`src/rtl/regbank_pkg.sv`:
```
// Shared types and sizing for the register-bank write-back block.
// Imported by the arbiter and the write-back top.
package regbank_pkg;

  localparam int REG_ADDR_W = 3;
  localparam int REG_DATA_W = 8;
  localparam int N_REGS     = 1 << REG_ADDR_W;

  typedef struct packed {
    logic                  valid;
    logic [REG_ADDR_W-1:0] addr;
    logic [REG_DATA_W-1:0] data;
  } wb_req_t;

  typedef enum logic {
    RR_A = 1'b0,
    RR_M = 1'b1
  } rr_ptr_e;

endpackage

```
`src/rtl/wb_rr_arbiter.sv`:
```
// Two-input write-back arbiter: round-robin between A (bit 0)
// and M (bit 1), or A-always-wins when PRIO_FIXED is set.
module wb_rr_arbiter
  import regbank_pkg::*;
#(
  parameter bit PRIO_FIXED = 1'b0
) (
  input  logic       i_CLK,
  input  logic       i_RST,
  input  logic [1:0] i_Req,
  output logic [1:0] o_Grant
);

  rr_ptr_e rr_q, rr_d;

  always_ff @(posedge i_CLK) begin
    if (i_RST) rr_q <= RR_A;
    else       rr_q <= rr_d;
  end

  always_comb begin
    o_Grant = 2'b00;
    rr_d    = rr_q;
    if (!i_RST) begin
      unique case (i_Req)
        2'b01:   o_Grant = 2'b01;
        2'b10:   o_Grant = 2'b10;
        2'b11: begin
          if (PRIO_FIXED || rr_q == RR_A) o_Grant = 2'b01;
          else                            o_Grant = 2'b10;
        end
        default: o_Grant = 2'b00;
      endcase
    end
    // pointer always moves to the requester that just lost out
    if (o_Grant[0]) rr_d = RR_M;
    if (o_Grant[1]) rr_d = RR_A;
  end

endmodule

```
`src/rtl/regbank_wb_arbiter.sv`:
```
// Register-bank write port owner: A/M arbitration, two-phase
// write sequencing, pending scoreboard and decode stall.
module regbank_wb_arbiter
  import regbank_pkg::wb_req_t;
#(
  parameter int ADDR_W     = regbank_pkg::REG_ADDR_W,
  parameter int DATA_W     = regbank_pkg::REG_DATA_W,
  parameter int N_REGS     = regbank_pkg::N_REGS,
  parameter bit PRIO_FIXED = 1'b0
) (
  input  logic              i_CLK,
  input  logic              i_RST,
  input  logic              i_A_Valid,
  input  logic [ADDR_W-1:0] i_A_Addr,
  input  logic [DATA_W-1:0] i_A_Data,
  output logic              o_A_Ready,
  input  logic              i_M_Valid,
  input  logic [ADDR_W-1:0] i_M_Addr,
  input  logic [DATA_W-1:0] i_M_Data,
  output logic              o_M_Ready,
  input  logic              i_Issue,
  input  logic              i_IssueWrites,
  input  logic [ADDR_W-1:0] i_IssueDest,
  input  logic [ADDR_W-1:0] i_AddrReg1,
  input  logic [ADDR_W-1:0] i_AddrReg2,
  output logic              o_Stall,
  output logic              o_WriteBack,
  output logic [ADDR_W-1:0] o_AddrRegDest,
  output logic [DATA_W-1:0] o_WriteData,
  output logic [N_REGS-1:0] o_Pending
);

  wb_req_t     req_a, req_m;
  logic [1:0]  grant;
  logic        any_grant;
  logic [ADDR_W-1:0] win_addr;
  logic [DATA_W-1:0] win_data;

  logic              wb_q;
  logic [ADDR_W-1:0] addr_q;
  logic [DATA_W-1:0] dat1_q;
  logic [DATA_W-1:0] wdat_q;
  logic              cmt_q;
  logic [ADDR_W-1:0] cmt_addr_q;
  logic [N_REGS-1:0] pend_q, pend_d;

  logic hazard;
  logic issue_set;

  assign req_a = '{valid: i_A_Valid, addr: i_A_Addr, data: i_A_Data};
  assign req_m = '{valid: i_M_Valid, addr: i_M_Addr, data: i_M_Data};

  wb_rr_arbiter #(
    .PRIO_FIXED (PRIO_FIXED)
  ) u_arb (
    .i_CLK   (i_CLK),
    .i_RST   (i_RST),
    .i_Req   ({req_m.valid, req_a.valid}),
    .o_Grant (grant)
  );

  assign o_A_Ready = grant[0];
  assign o_M_Ready = grant[1];
  assign any_grant = |grant;
  assign win_addr  = grant[1] ? req_m.addr : req_a.addr;
  assign win_data  = grant[1] ? req_m.data : req_a.data;

  // address phase -> data phase -> commit, one stage each
  always_ff @(posedge i_CLK) begin
    if (i_RST) begin
      wb_q       <= 1'b0;
      addr_q     <= '0;
      dat1_q     <= '0;
      wdat_q     <= '0;
      cmt_q      <= 1'b0;
      cmt_addr_q <= '0;
      pend_q     <= '0;
    end else begin
      wb_q       <= any_grant;
      if (any_grant) begin
        addr_q <= win_addr;
        dat1_q <= win_data;
      end
      if (wb_q) wdat_q <= dat1_q;
      cmt_q      <= wb_q;
      cmt_addr_q <= addr_q;
      pend_q     <= pend_d;
    end
  end

  assign hazard = pend_q[i_AddrReg1]
                | pend_q[i_AddrReg2]
                | (i_IssueWrites & pend_q[i_IssueDest]);

  assign o_Stall   = ~i_RST & i_Issue & hazard;
  assign issue_set = i_Issue & i_IssueWrites & ~o_Stall;

  // set is applied after clear so a same-edge set wins
  always_comb begin
    pend_d = pend_q;
    if (cmt_q)     pend_d[cmt_addr_q]  = 1'b0;
    if (issue_set) pend_d[i_IssueDest] = 1'b1;
  end

  assign o_WriteBack   = wb_q;
  assign o_AddrRegDest = addr_q;
  assign o_WriteData   = wdat_q;
  assign o_Pending     = pend_q;

endmodule
```
`config.mk`:
```
export PLATFORM = ihp-sg13g2
export DESIGN_NAME = regbank_wb_arbiter
export DESIGN_NICKNAME = d
export VERILOG_FILES = /design/src/rtl/regbank_pkg.sv /design/src/rtl/wb_rr_arbiter.sv /design/src/rtl/regbank_wb_arbiter.sv
export SDC_FILE = /design/constraint.sdc
export NUM_CORES = 1
export LEC_CHECK = 0
export ABC_AREA = 1
export BUFFER_PORTS_ARGS = -buffer_cell sg13g2_buf_4
export CAP_MARGIN = 20
export CORE_ASPECT_RATIO = 0.6
export CORE_MARGIN = 20
export CORE_UTILIZATION = 45
export CTS_CLUSTER_DIAMETER = 150
export DETAILED_ROUTE_END_ITERATION = 7
export GPL_TIMING_DRIVEN = 0
export PLACE_DENSITY = 0.77
export SKIP_CTS_REPAIR_TIMING = 1
export SLEW_MARGIN = 20
export SYNTH_ARGS = -nofsm -noshare
export SYNTH_HDL_FRONTEND = slang
export SYNTH_SLANG_ARGS = --single-unit
```
`constraint.sdc`:
```
create_clock -name i_CLK -period 1.3 [get_ports i_CLK]
set_input_delay 0.195 -clock i_CLK [delete_from_list [all_inputs] [get_ports i_CLK]]
set_output_delay 0.195 -clock i_CLK [all_outputs]
set_load 0.05 [all_outputs]
```
# ---- After elaboration in Yosys (flattened, before gate mapping)
# Cells that the tools add are included.
dict set report word_totals {
  register_bits 33
  inputBits 37
  out_inout_bits 23
  elab_cells 50
}
dict set report classes {
  order_cmp 6
  n_eq_ne 3
  muxes 17
  n_bitwise 12
  reduce_logical 4
}
# op count
set op_table {}
lappend op_table {{8-bit 2-to-1 mux} 3}
lappend op_table {{3-bit by 4-bit < comparator with 1-bit output, second input constant} 4}
lappend op_table {{1-bit binary-select mux with 3-bit select} 3}
lappend op_table {{8-bit AND} 1}
lappend op_table {{8-bit NOT} 1}
lappend op_table {{8-bit bitwise OR} 1}
lappend op_table {{1-bit demux with 3-bit select} 2}
lappend op_table {{3-bit by 1-bit greater-or-equal comparator with 1-bit output, second input constant} 2}
lappend op_table {{2-bit case mux with 3 select lines} 1}
lappend op_table {{1-bit AND} 5}
lappend op_table {{1-bit 2-to-1 mux} 5}
lappend op_table {{2-bit equality test, second input constant} 2}
lappend op_table {{2-bit 2-to-1 mux} 2}
lappend op_table {{2-bit OR reduction} 2}
lappend op_table {{3-bit 2-to-1 mux} 1}
lappend op_table {{2-bit by 1-bit equality test with 1-bit output, second input constant} 1}
lappend op_table {{1-bit logical AND} 2}
lappend op_table {{1-bit NOT} 2}
lappend op_table {{1-bit bitwise OR} 2}

# ---- Depth between registers and ports, before layout
# Gate-level depths: netlist of run 1.
dict set report logic_depth {
  word_depth 9
  ltp_mapped 11
  mapped_depth_nobuf 11
}

# ---- Modules after synthesis
# A second synthesis of run 1 with hierarchy kept.
dict set report unflattened {
  cells_unflattened 222
  area_unflattened_um2 3254.6
}
# module n_inst cells_each area_per_inst_um2 seq_area_each_um2
set modules_own_cells {}
lappend modules_own_cells {regbank_wb_arbiter 1 211 3109.5 1567.6}
lappend modules_own_cells {wb_rr_arbiter 1 11 145.2 49.0}

# ---- Worst setup path before layout of run 1
# Ideal clock, no wire load.
dict set report synth_path {
  path_type {register to output}
  start {register pend_q[5], in the netlist o_Pending[5]}
  end {output o_Stall}
  arrival_ns 0.942
  t_required_ns 1.105
  slack_ns 0.163
  path_stages_with_launch 9
  path_buffers 0
  cell_sequence {dfrbpq_1 nand2_1 nand3_1 nand3b_1 nand2_1 nor2_1 nand2_1 nand2_2 inv_1}
}
dict set report synth_via {
  elab_chain_len 5
  word_cells_on_any_way 10
  classes_between {mux (6); bitwise (4)}
}
# element line
set synth_lines {}
lappend synth_lines {{start: declaration} regbank_wb_arbiter.sv:45} ;# logic [N_REGS-1:0] pend_q, pend_d;
lappend synth_lines {{start signal: assignment} regbank_wb_arbiter.sv:87} ;# pend_q <= pend_d;
lappend synth_lines {{1-bit binary-select mux with 3-bit select, on equally long branches} {regbank_wb_arbiter.sv:91, regbank_wb_arbiter.sv:92, regbank_wb_arbiter.sv:93}}
lappend synth_lines {{1-bit 2-to-1 mux, on equally long branches} {regbank_wb_arbiter.sv:91, regbank_wb_arbiter.sv:92, regbank_wb_arbiter.sv:93}}
lappend synth_lines {{1-bit bitwise OR or 1-bit AND (tied branches)} {regbank_wb_arbiter.sv:92, regbank_wb_arbiter.sv:93}}
lappend synth_lines {{1-bit bitwise OR *} regbank_wb_arbiter.sv:93} ;# | (i_IssueWrites & pend_q[i_IssueDest]);
lappend synth_lines {{1-bit AND *} regbank_wb_arbiter.sv:95} ;# assign o_Stall = ~i_RST & i_Issue & hazard;
lappend synth_lines {{end: declaration} regbank_wb_arbiter.sv:26} ;# output logic o_Stall,
# Mark *: on every way between the ends. The rest lies on a longest branch, timed or not. The select of a mux whose other input is x is not followed.

# ---- Worst setup path after layout of run 1
dict set report layout_path {
  start {register pend_q[2], in the netlist o_Pending[2]}
  end {output o_Stall}
}
# The elaborated chain is that of the path after synthesis.

==> results of run 1 <==
final cells by class:
type / count / share of cell area
Timing Repair Buffer: 84 / 0.2256
Multi-Input combinational cell: 156 / 0.2905
Tie cell: 33 / 0.04979
Clock buffer: 9 / 0.02716
Inverter: 28 / 0.03810
Clock inverter: 7 / 0.007922
Buffer: 6 / 0.02188
Sequential cell: 33 / 0.3391
power breakdown:
part / internal, uW / total, uW / switching, uW
registers: 1460 / 1480 / 25.2
clock network: 270 / 525 / 255
logic: 171 / 395 / 224
critical path, delay by kind of cell, from the launching register on:
family	cells	cell delay, ns
buffers and inverters	3	0.18
flip-flops	1	0.22
AND/OR/NAND/NOR	7	0.45
logic make-up after synthesis:
| group | share of synthesized area |
|---|---|
| compound gates | 0.1649 |
| buf+inv | 0.08773 |
| flops | 0.4947 |
| other cells | 0.002221 |
| simple gates | 0.2504 |
layer usage:
layer	GRT usage	vias up	wire length (um)
Metal1	-	999	-
Metal2	0.1417	839	3639
Metal3	0.1431	25	4388
Metal4	0	0	50
Metal5	0	-	0
per-stage QoR:
step	std cells	area (um2)	TNS, ns	utilization	total power, uW
2_1_floorplan	256	3500	0	-	1694
3_3_place_gp	314	4342	0	0.6560	1849
3_5_place_dp	322	4400	-1.251	0.6647	1863
4_1_cts	338	4569	-1.265	0.6902	2385
5_1_grt	356	4810	-0.03706	0.7267	2495
6_report	356	4810	0	0.7267	2402
cells in the mapped netlist:
master     n
nand2b_1   5
nand3b_1   2
buf_1      3
nor2_1    13
dfrbpq_1  33
inv_1     24
buf_4      1
nand3_1   24
buf_8      1
nor2b_1    4
a221oi_1   3
nor3_1     6
inv_4      3
tiehi      1
nor2_2     3
buf_16     1
o21ai_1   28
a21oi_1   23
nand2_2    2
nand2_1   40
inv_8      1
a22oi_1    3
sequential cells by signal (all words and copies together) (netlist names):
signal,count
cmt_q,1
dat1_q,8
o_WriteData,8
cmt_addr_q,3
o_WriteBack,1
o_Pending,8
u_arb.rr_q,1
o_AddrRegDest,3
worst min path at each step:
stage                     startpoint        endpoint  slack [ns]  cells past startpoint
after global placement     dat1_q[4]  o_WriteData[4]        0.28                      2
after floorplan            dat1_q[4]  o_WriteData[4]        0.27                      2
final                          i_RST    o_Pending[0]        0.09                      2
after global routing           i_RST       dat1_q[2]        0.07                      2
after CTS                      i_RST    o_Pending[0]        0.08                      2
after detailed placement   dat1_q[5]  o_WriteData[5]        0.28                      2
==> results.toml, run 1 <==
[timing]
drv_slew = 0
fin_skew_ns = 0.004816
fin_crit_ns = 1.252
hold_violations = 0
setup_viol = 0
tightestPinTransition_ns = 0.1798
drv_fanout = 0
fmax_mhz = 798.8
holdWs_ns = 0.09333
min_period_over_period = 0.9630
fin_ws_ns = 0.04805
slew_headroom = 0.9283

[place]
dpl_worst_slack_ns = -0.2527
gp_congestion = 0.5712
portBuffers = 58
dp_hpwl_um = 6529

[power]
irDropWorstVdd_mv = 6.196
leakage_uw = 0.1503
power_density_nw_per_um2 = 499.3

[yosys]
synth_seq_cells = 33
yosysTopAreaCell = "dfrbpq_1"
synth_cell_types = 22
syn_inst = 224
yosys-top-cells-area = "dfrbpq_1 (49%), nand2_1 (8.9%), o21ai_1 (7.8%)"
synth_top_area_frac = 0.4947
yosysSeqAreaShare = 0.4947
avgSynthCellArea_um2 = 14.59
ys_warn_count = 1
syn-cell-area_um2 = 3268

[routing]
routed_wl_um = 8079
firstDrtPassIters = 4
vias = 1863
wl_per_cell_um = 22.69
drc = 0
drtIter0Drc = 87
antenna_left = 0
via_per_inst = 5.233

[layout]
area_growth_syn_to_layout_pct = 47.20
final-seq-area_um2 = 1631
drive_gt1_frac = 0.2921
fillers = 303
layout_commonest_cell = "buf_4"
nets = 388
final_cell_mix = "buf_4 (71), tiehi (33), nand2_1 (31)"
antennaDiodeCount = 0
multi_input_area_um2 = 1397

[floorplan]
core-area_um2 = 6619
start_util = 0.4937
rows = 16
dieArea_um2 = 15900
num_tap_cells = 0
die_h_um = 106.0
io_pins = 60
die_w_um = 150.0

[setup_path]
timing.rr.end = "o_Pending[0]"
r2r-start = "o_Pending[2]"
slowest_delay_ns = 0.22
critPathLaunch = "o_Pending[2]"
cpMaxStageDelayCell = "dfrbpq_2"
path_cells = "nand2_1 > nand3_1 > nand3b_1 > nand2_1 > nor2_2 > nand2_2 > nand2_2 > buf_8 > inv_2 > buf_8"
criticalPathCategory = "flip-flop to primary output"
endpoint_kind = "primary output"
crit_fanout = 5
critPathRequiredTime_ns = 1.11
rrSetupSlack_ns = 0.09
arrival_ns = 1.06
worstSetupStartpointType = "flip-flop"
crit_end = "o_Stall"
reg2reg_depth = 11

[run]
cap_viol_max_count = 0

[grt]
grt_max_degree = 9
grt_pass1_wl_um = 12260
antenna_found_initial = 0
grt.overflow.total = 0
grt_usage = 0.07149
grt_pass1_vias = 1956

[cts]
clk_transition_reported_paths_ns = 0.04
cts_buffers = 9
insertion_delay_ns = 0.22
h-tree-depth = 3
cts_tree = "done"
cts_root_buf = "buf_4"
clkSinkCount = 33
clockBufferDepth = 2

[min_path]
holdCritPathClass = "input port to flip-flop"

[outcome]
status = "completed"
No activity file was read; power rests on OpenSTA's default activity.
==> run 2: changes to the inputs <==
- GPL_TIMING_DRIVEN: 0 -> not set
- PLACE_DENSITY: 0.77 -> 0.78
==> results.toml, run 2 (synthesis gave the netlist of run 1 again) <==
[outcome]
status = "completed"

[power]
netSwitchingPower_uw = 481.6
power.share.clock = 0.218
power_density_nw_per_um2 = 515.7
leakage_uw = 0.1561
power_frac_seq = 0.631
irDropWorstVdd_mv = 4.289
p_total_uw = 2356
switching_share = 0.2044
combPwrFrac = 0.151
p_int_uw = 1874

[routing]
drtIter0Drc = 33
drc = 0
via_per_inst = 5.203
wl_per_cell_um = 22.60
routed_wl_um = 7683
metal4WireLength_um = 115
top_layer = "Metal4"
route.layer.metal2.wl_um = 3695
antenna_left = 0
route.metal3.wl_um = 3873
vias = 1769
firstDrtPassIters = 4

[place]
dp_cells = 320
dp_hpwl_um = 6318
dpl_worst_slack_ns = -0.006576
portBuffers = 59
gp_congestion = 0.5485

[floorplan]
rows = 16
num_tap_cells = 0
die_h_um = 106.0
dieArea_um2 = 15900
core-area_um2 = 6619
die_w_um = 150.0
io_pins = 60
start_util = 0.4937

[setup_path]
endpoint_kind = "primary output"
crit_end = "o_Stall"
timing.rr.end = "o_Pending[7]"
criticalPathCategory = "flip-flop to primary output"
r2r-start = "o_Pending[6]"
rrSetupSlack_ns = 0.10
reg2reg_depth = 10
critPathLaunch = "o_Pending[6]"
crit_fanout = 5
arrival_ns = 1.02
worstSetupStartpointType = "flip-flop"
critPathRequiredTime_ns = 1.11

[grt]
grt_pass1_vias = 1850
antenna_found_initial = 0
grt.overflow.total = 0
grt_usage = 0.06995
grt_max_degree = 9
grt_pass1_wl_um = 12070

[layout]
multi_input_area_um2 = 1368
nets = 372
final_cells = 340
antennaDiodeCount = 0
final-seq-area_um2 = 1631
area_growth_syn_to_layout_pct = 39.81
drive_gt1_frac = 0.2676
final_cell_mix = "buf_4 (67), nand2_1 (38), tiehi (33)"
layout_commonest_cell = "buf_4"
fillers = 343

[timing]
drv_slew = 0
holdWs_ns = 0.1840
tightestPinTransition_ns = 0.1920
hold_violations = 0
grt_setup_unrepaired = "no"
fin_crit_ns = 1.216
fin_skew_ns = 0.004610
fin_ws_ns = 0.08449
slew_headroom = 0.9234
setup_viol = 0
min_period_over_period = 0.9350
drv_fanout = 0
fmax_mhz = 822.7

[cts]
insertion_delay_ns = 0.22
cts_root_buf = "buf_4"
clockBufferDepth = 2
clk_transition_reported_paths_ns = 0.04
cts_buffers = 9
h-tree-depth = 3
cts_tree = "done"
clkSinkCount = 33

[min_path]
holdCritPathClass = "input port to flip-flop"

[run]
cap_viol_max_count = 0
-- run 2: cell types whose count changed in the layout (fill, tap and decap cells not counted), moves of 2 or more --
cell     change
buf_8        -2
buf_4        -4
nand2_1      +7
buf_2        +2
nand2_2      -7
buf_1       -11
-- run 2: power groups by stage --
| stage | logic, uW | registers, uW | clock network [uW] |
|---|---|---|---|
| 2_1_floorplan | 144 | 1550 | 0 |
| 3_3_place_gp | 345 | 1500 | 0 |
| 3_5_place_dp | 349 | 1500 | 0 |
| 4_1_cts | 351 | 1480 | 527 |
| 5_1_grt | 389 | 1490 | 576 |
| 6_report | 356 | 1490 | 514 |
-- run 2: routing by layer --
| layer | GRT usage | up-vias |
|---|---|---|
| Metal1 | - | 965 |
| Metal2 | 0.1584 | 778 |
| Metal3 | 0.1251 | 26 |
| Metal4 | 0 | 0 |
| Metal5 | 0 | - |
-- run 2: worst max-delay path, stage by stage, from the launching register on --
cell and delay (ns):
dfrbpq_2 0.23, nand2_1 0.07, nand3_1 0.05, nand3_1 0.11, nand2_1 0.07, nor2_2 0.04
nand2_1 0.04, nand2_2 0.06, inv_2 0.04, buf_8 0.08
-- run 2: worst min path at each step --
stage / endpoint / slack [ns] / start / depth (start not counted)
final: u_arb.rr_q / 0.18 / i_A_Valid / 3
after global routing: u_arb.rr_q / 0.18 / i_A_Valid / 3
after CTS: u_arb.rr_q / 0.18 / i_A_Valid / 3
after detailed placement: cmt_addr_q[2] / 0.29 / o_AddrRegDest[2] / 2
after global placement: o_WriteData[4] / 0.29 / dat1_q[4] / 2
after floorplan: o_WriteData[4] / 0.27 / dat1_q[4] / 2
-- run 2: area by class of cell --
| class | count | share of cell area |
|---|---|---|
| clock buffer | 9 | 0.02859 |
| clock inverter | 7 | 0.008340 |
| inverter | 28 | 0.04011 |
| multi-input combinational | 156 | 0.2994 |
| sequential | 33 | 0.3570 |
| tie | 33 | 0.05242 |
| timing repair buffer | 74 | 0.2141 |
-- run 2: per-stage QoR --
step | setup TNS, ns | cell area, um2 | util
2_1_floorplan | 0 | 3500 | -
3_3_place_gp | 0 | 4333 | 0.6546
3_5_place_dp | -0.006576 | 4333 | 0.6546
4_1_cts | -0.02667 | 4502 | 0.6801
5_1_grt | 0 | 4569 | 0.6902
6_report | 0 | 4569 | 0.6902
==> run 3: changes to the inputs <==
- GPL_TIMING_DRIVEN: not set -> 0
==> results.toml, run 3 (synthesis gave the netlist of run 1 again) <==
[grt]
grt_usage = 0.07259
grt.overflow.total = 0
grt_pass1_vias = 1858
antenna_found_initial = 0
grt_max_degree = 9
grt_pass1_wl_um = 12270

[floorplan]
rows = 16
start_util = 0.4937
die_h_um = 106.0
io_pins = 60
die_w_um = 150.0
core-area_um2 = 6619
num_tap_cells = 0
dieArea_um2 = 15900

[timing]
tightestPinTransition_ns = 0.1761
fin_crit_ns = 1.249
fin_skew_ns = 0.004518
slew_headroom = 0.9298
setup_viol = 0
drv_fanout = 0
fmax_mhz = 800.8
grt_setup_unrepaired = "yes"
holdWs_ns = 0.09107
hold_violations = 0
min_period_over_period = 0.9606
drv_slew = 0

[layout]
antennaDiodeCount = 0
layout_commonest_cell = "buf_4"
area_growth_syn_to_layout_pct = 46.14
final_cell_mix = "buf_4 (70), nand2_1 (36), tiehi (33)"
nets = 381
drive_gt1_frac = 0.2779

[power]
power_density_nw_per_um2 = 501.1
irDropWorstVdd_mv = 5.939
combPwrFrac = 0.164
power.share.clock = 0.217
power_frac_seq = 0.619
switching_share = 0.2065
leakage_uw = 0.1524
p_int_uw = 1899
p_total_uw = 2393
netSwitchingPower_uw = 494.2

[cts]
insertion_delay_ns = 0.22
clockBufferDepth = 2
cts_root_buf = "buf_4"
clk_transition_reported_paths_ns = 0.04
clkSinkCount = 33
cts_tree = "done"
h-tree-depth = 3
cts_buffers = 9

[routing]
vias = 1736
wl_per_cell_um = 22.60
drc = 0
antenna_left = 0
firstDrtPassIters = 4
via_per_inst = 4.974
drtIter0Drc = 66
routed_wl_um = 7887

[place]
gp_congestion = 0.5494
portBuffers = 58
dp_hpwl_um = 6465

[outcome]
status = "completed"

[setup_path]
criticalPathCategory = "flip-flop to primary output"
critPathRequiredTime_ns = 1.11
crit_fanout = 5
arrival_ns = 1.05
worstSetupStartpointType = "flip-flop"
endpoint_kind = "primary output"

[min_path]
holdCritPathClass = "input port to flip-flop"

[run]
cap_viol_max_count = 0
## run 3: changes by cell type in the layout (fill, tap and decap cells not counted), sizes merged
cell  delta
buf      +9
## run 3: layer usage
layer | part of all wire | routed length (um) | GRT usage
Metal2 | 0.49 | 3881 | 0.1640
Metal3 | 0.50 | 3971 | 0.1301
Metal4 | 0.0043 | 34 | 0
Metal5 | 0 | 0 | 0
## run 3: worst paths after layout
| kind | start | to | slack, ns | depth (start not counted) |
|---|---|---|---|---|
| max reg2reg | o_Pending[0] | o_Pending[0] | 0.08 | 11 |
| min | i_RST | dat1_q[2] | 0.09 | 2 |
| min reg2reg | o_AddrRegDest[0] | cmt_addr_q[0] | 0.29 | 2 |
| max | o_Pending[0] | o_Stall | 0.05 | 10 |
## run 3: stage by stage
stage | utilization | setup TNS, ns | area, um2 | cells | setup WS [ns]
finish | 0.7215 | 0 | 4776 | 349 | 0.05119
global route | 0.7215 | -0.09775 | 4776 | 349 | -0.04808
CTS | 0.6902 | -1.351 | 4569 | 338 | -0.2392
detailed placement | 0.6647 | -1.525 | 4400 | 322 | -0.2726
global placement | 0.6560 | 0 | 4342 | 314 | 0.06382
floorplan | - | 0 | 3500 | 256 | 0.1631
## run 3: area by class of cell
type                       instances  area (um2)
clock buffer                       9       130.6
clock inverter                     7       38.10
sequential                        33        1631
buffer                             6       105.2
inverter                          28       194.1
multi-input combinational        156        1372
tie                               33       239.5
timing repair buffer              77        1065
fill                             314        1843
## run 3: worst max-delay path: stages, from the launching register on
cell and delay [ns]:
dfrbpq_2 0.23, nand3_1 0.10, nand2_1 0.05, nor2_1 0.04, nand2_1 0.06, nand2_1 0.06, nand2_1 0.05, nand2_2 0.06
buf_8 0.09, inv_8 0.03, buf_16 0.07
## run 3: power by group through the flow
stage	sequential, uW	clock, uW	combinational (uW)
floorplan	1550	0	144
global placement	1490	0	357
detailed placement	1500	0	369
CTS	1480	527	371
global route	1490	577	429
finish	1480	518	392
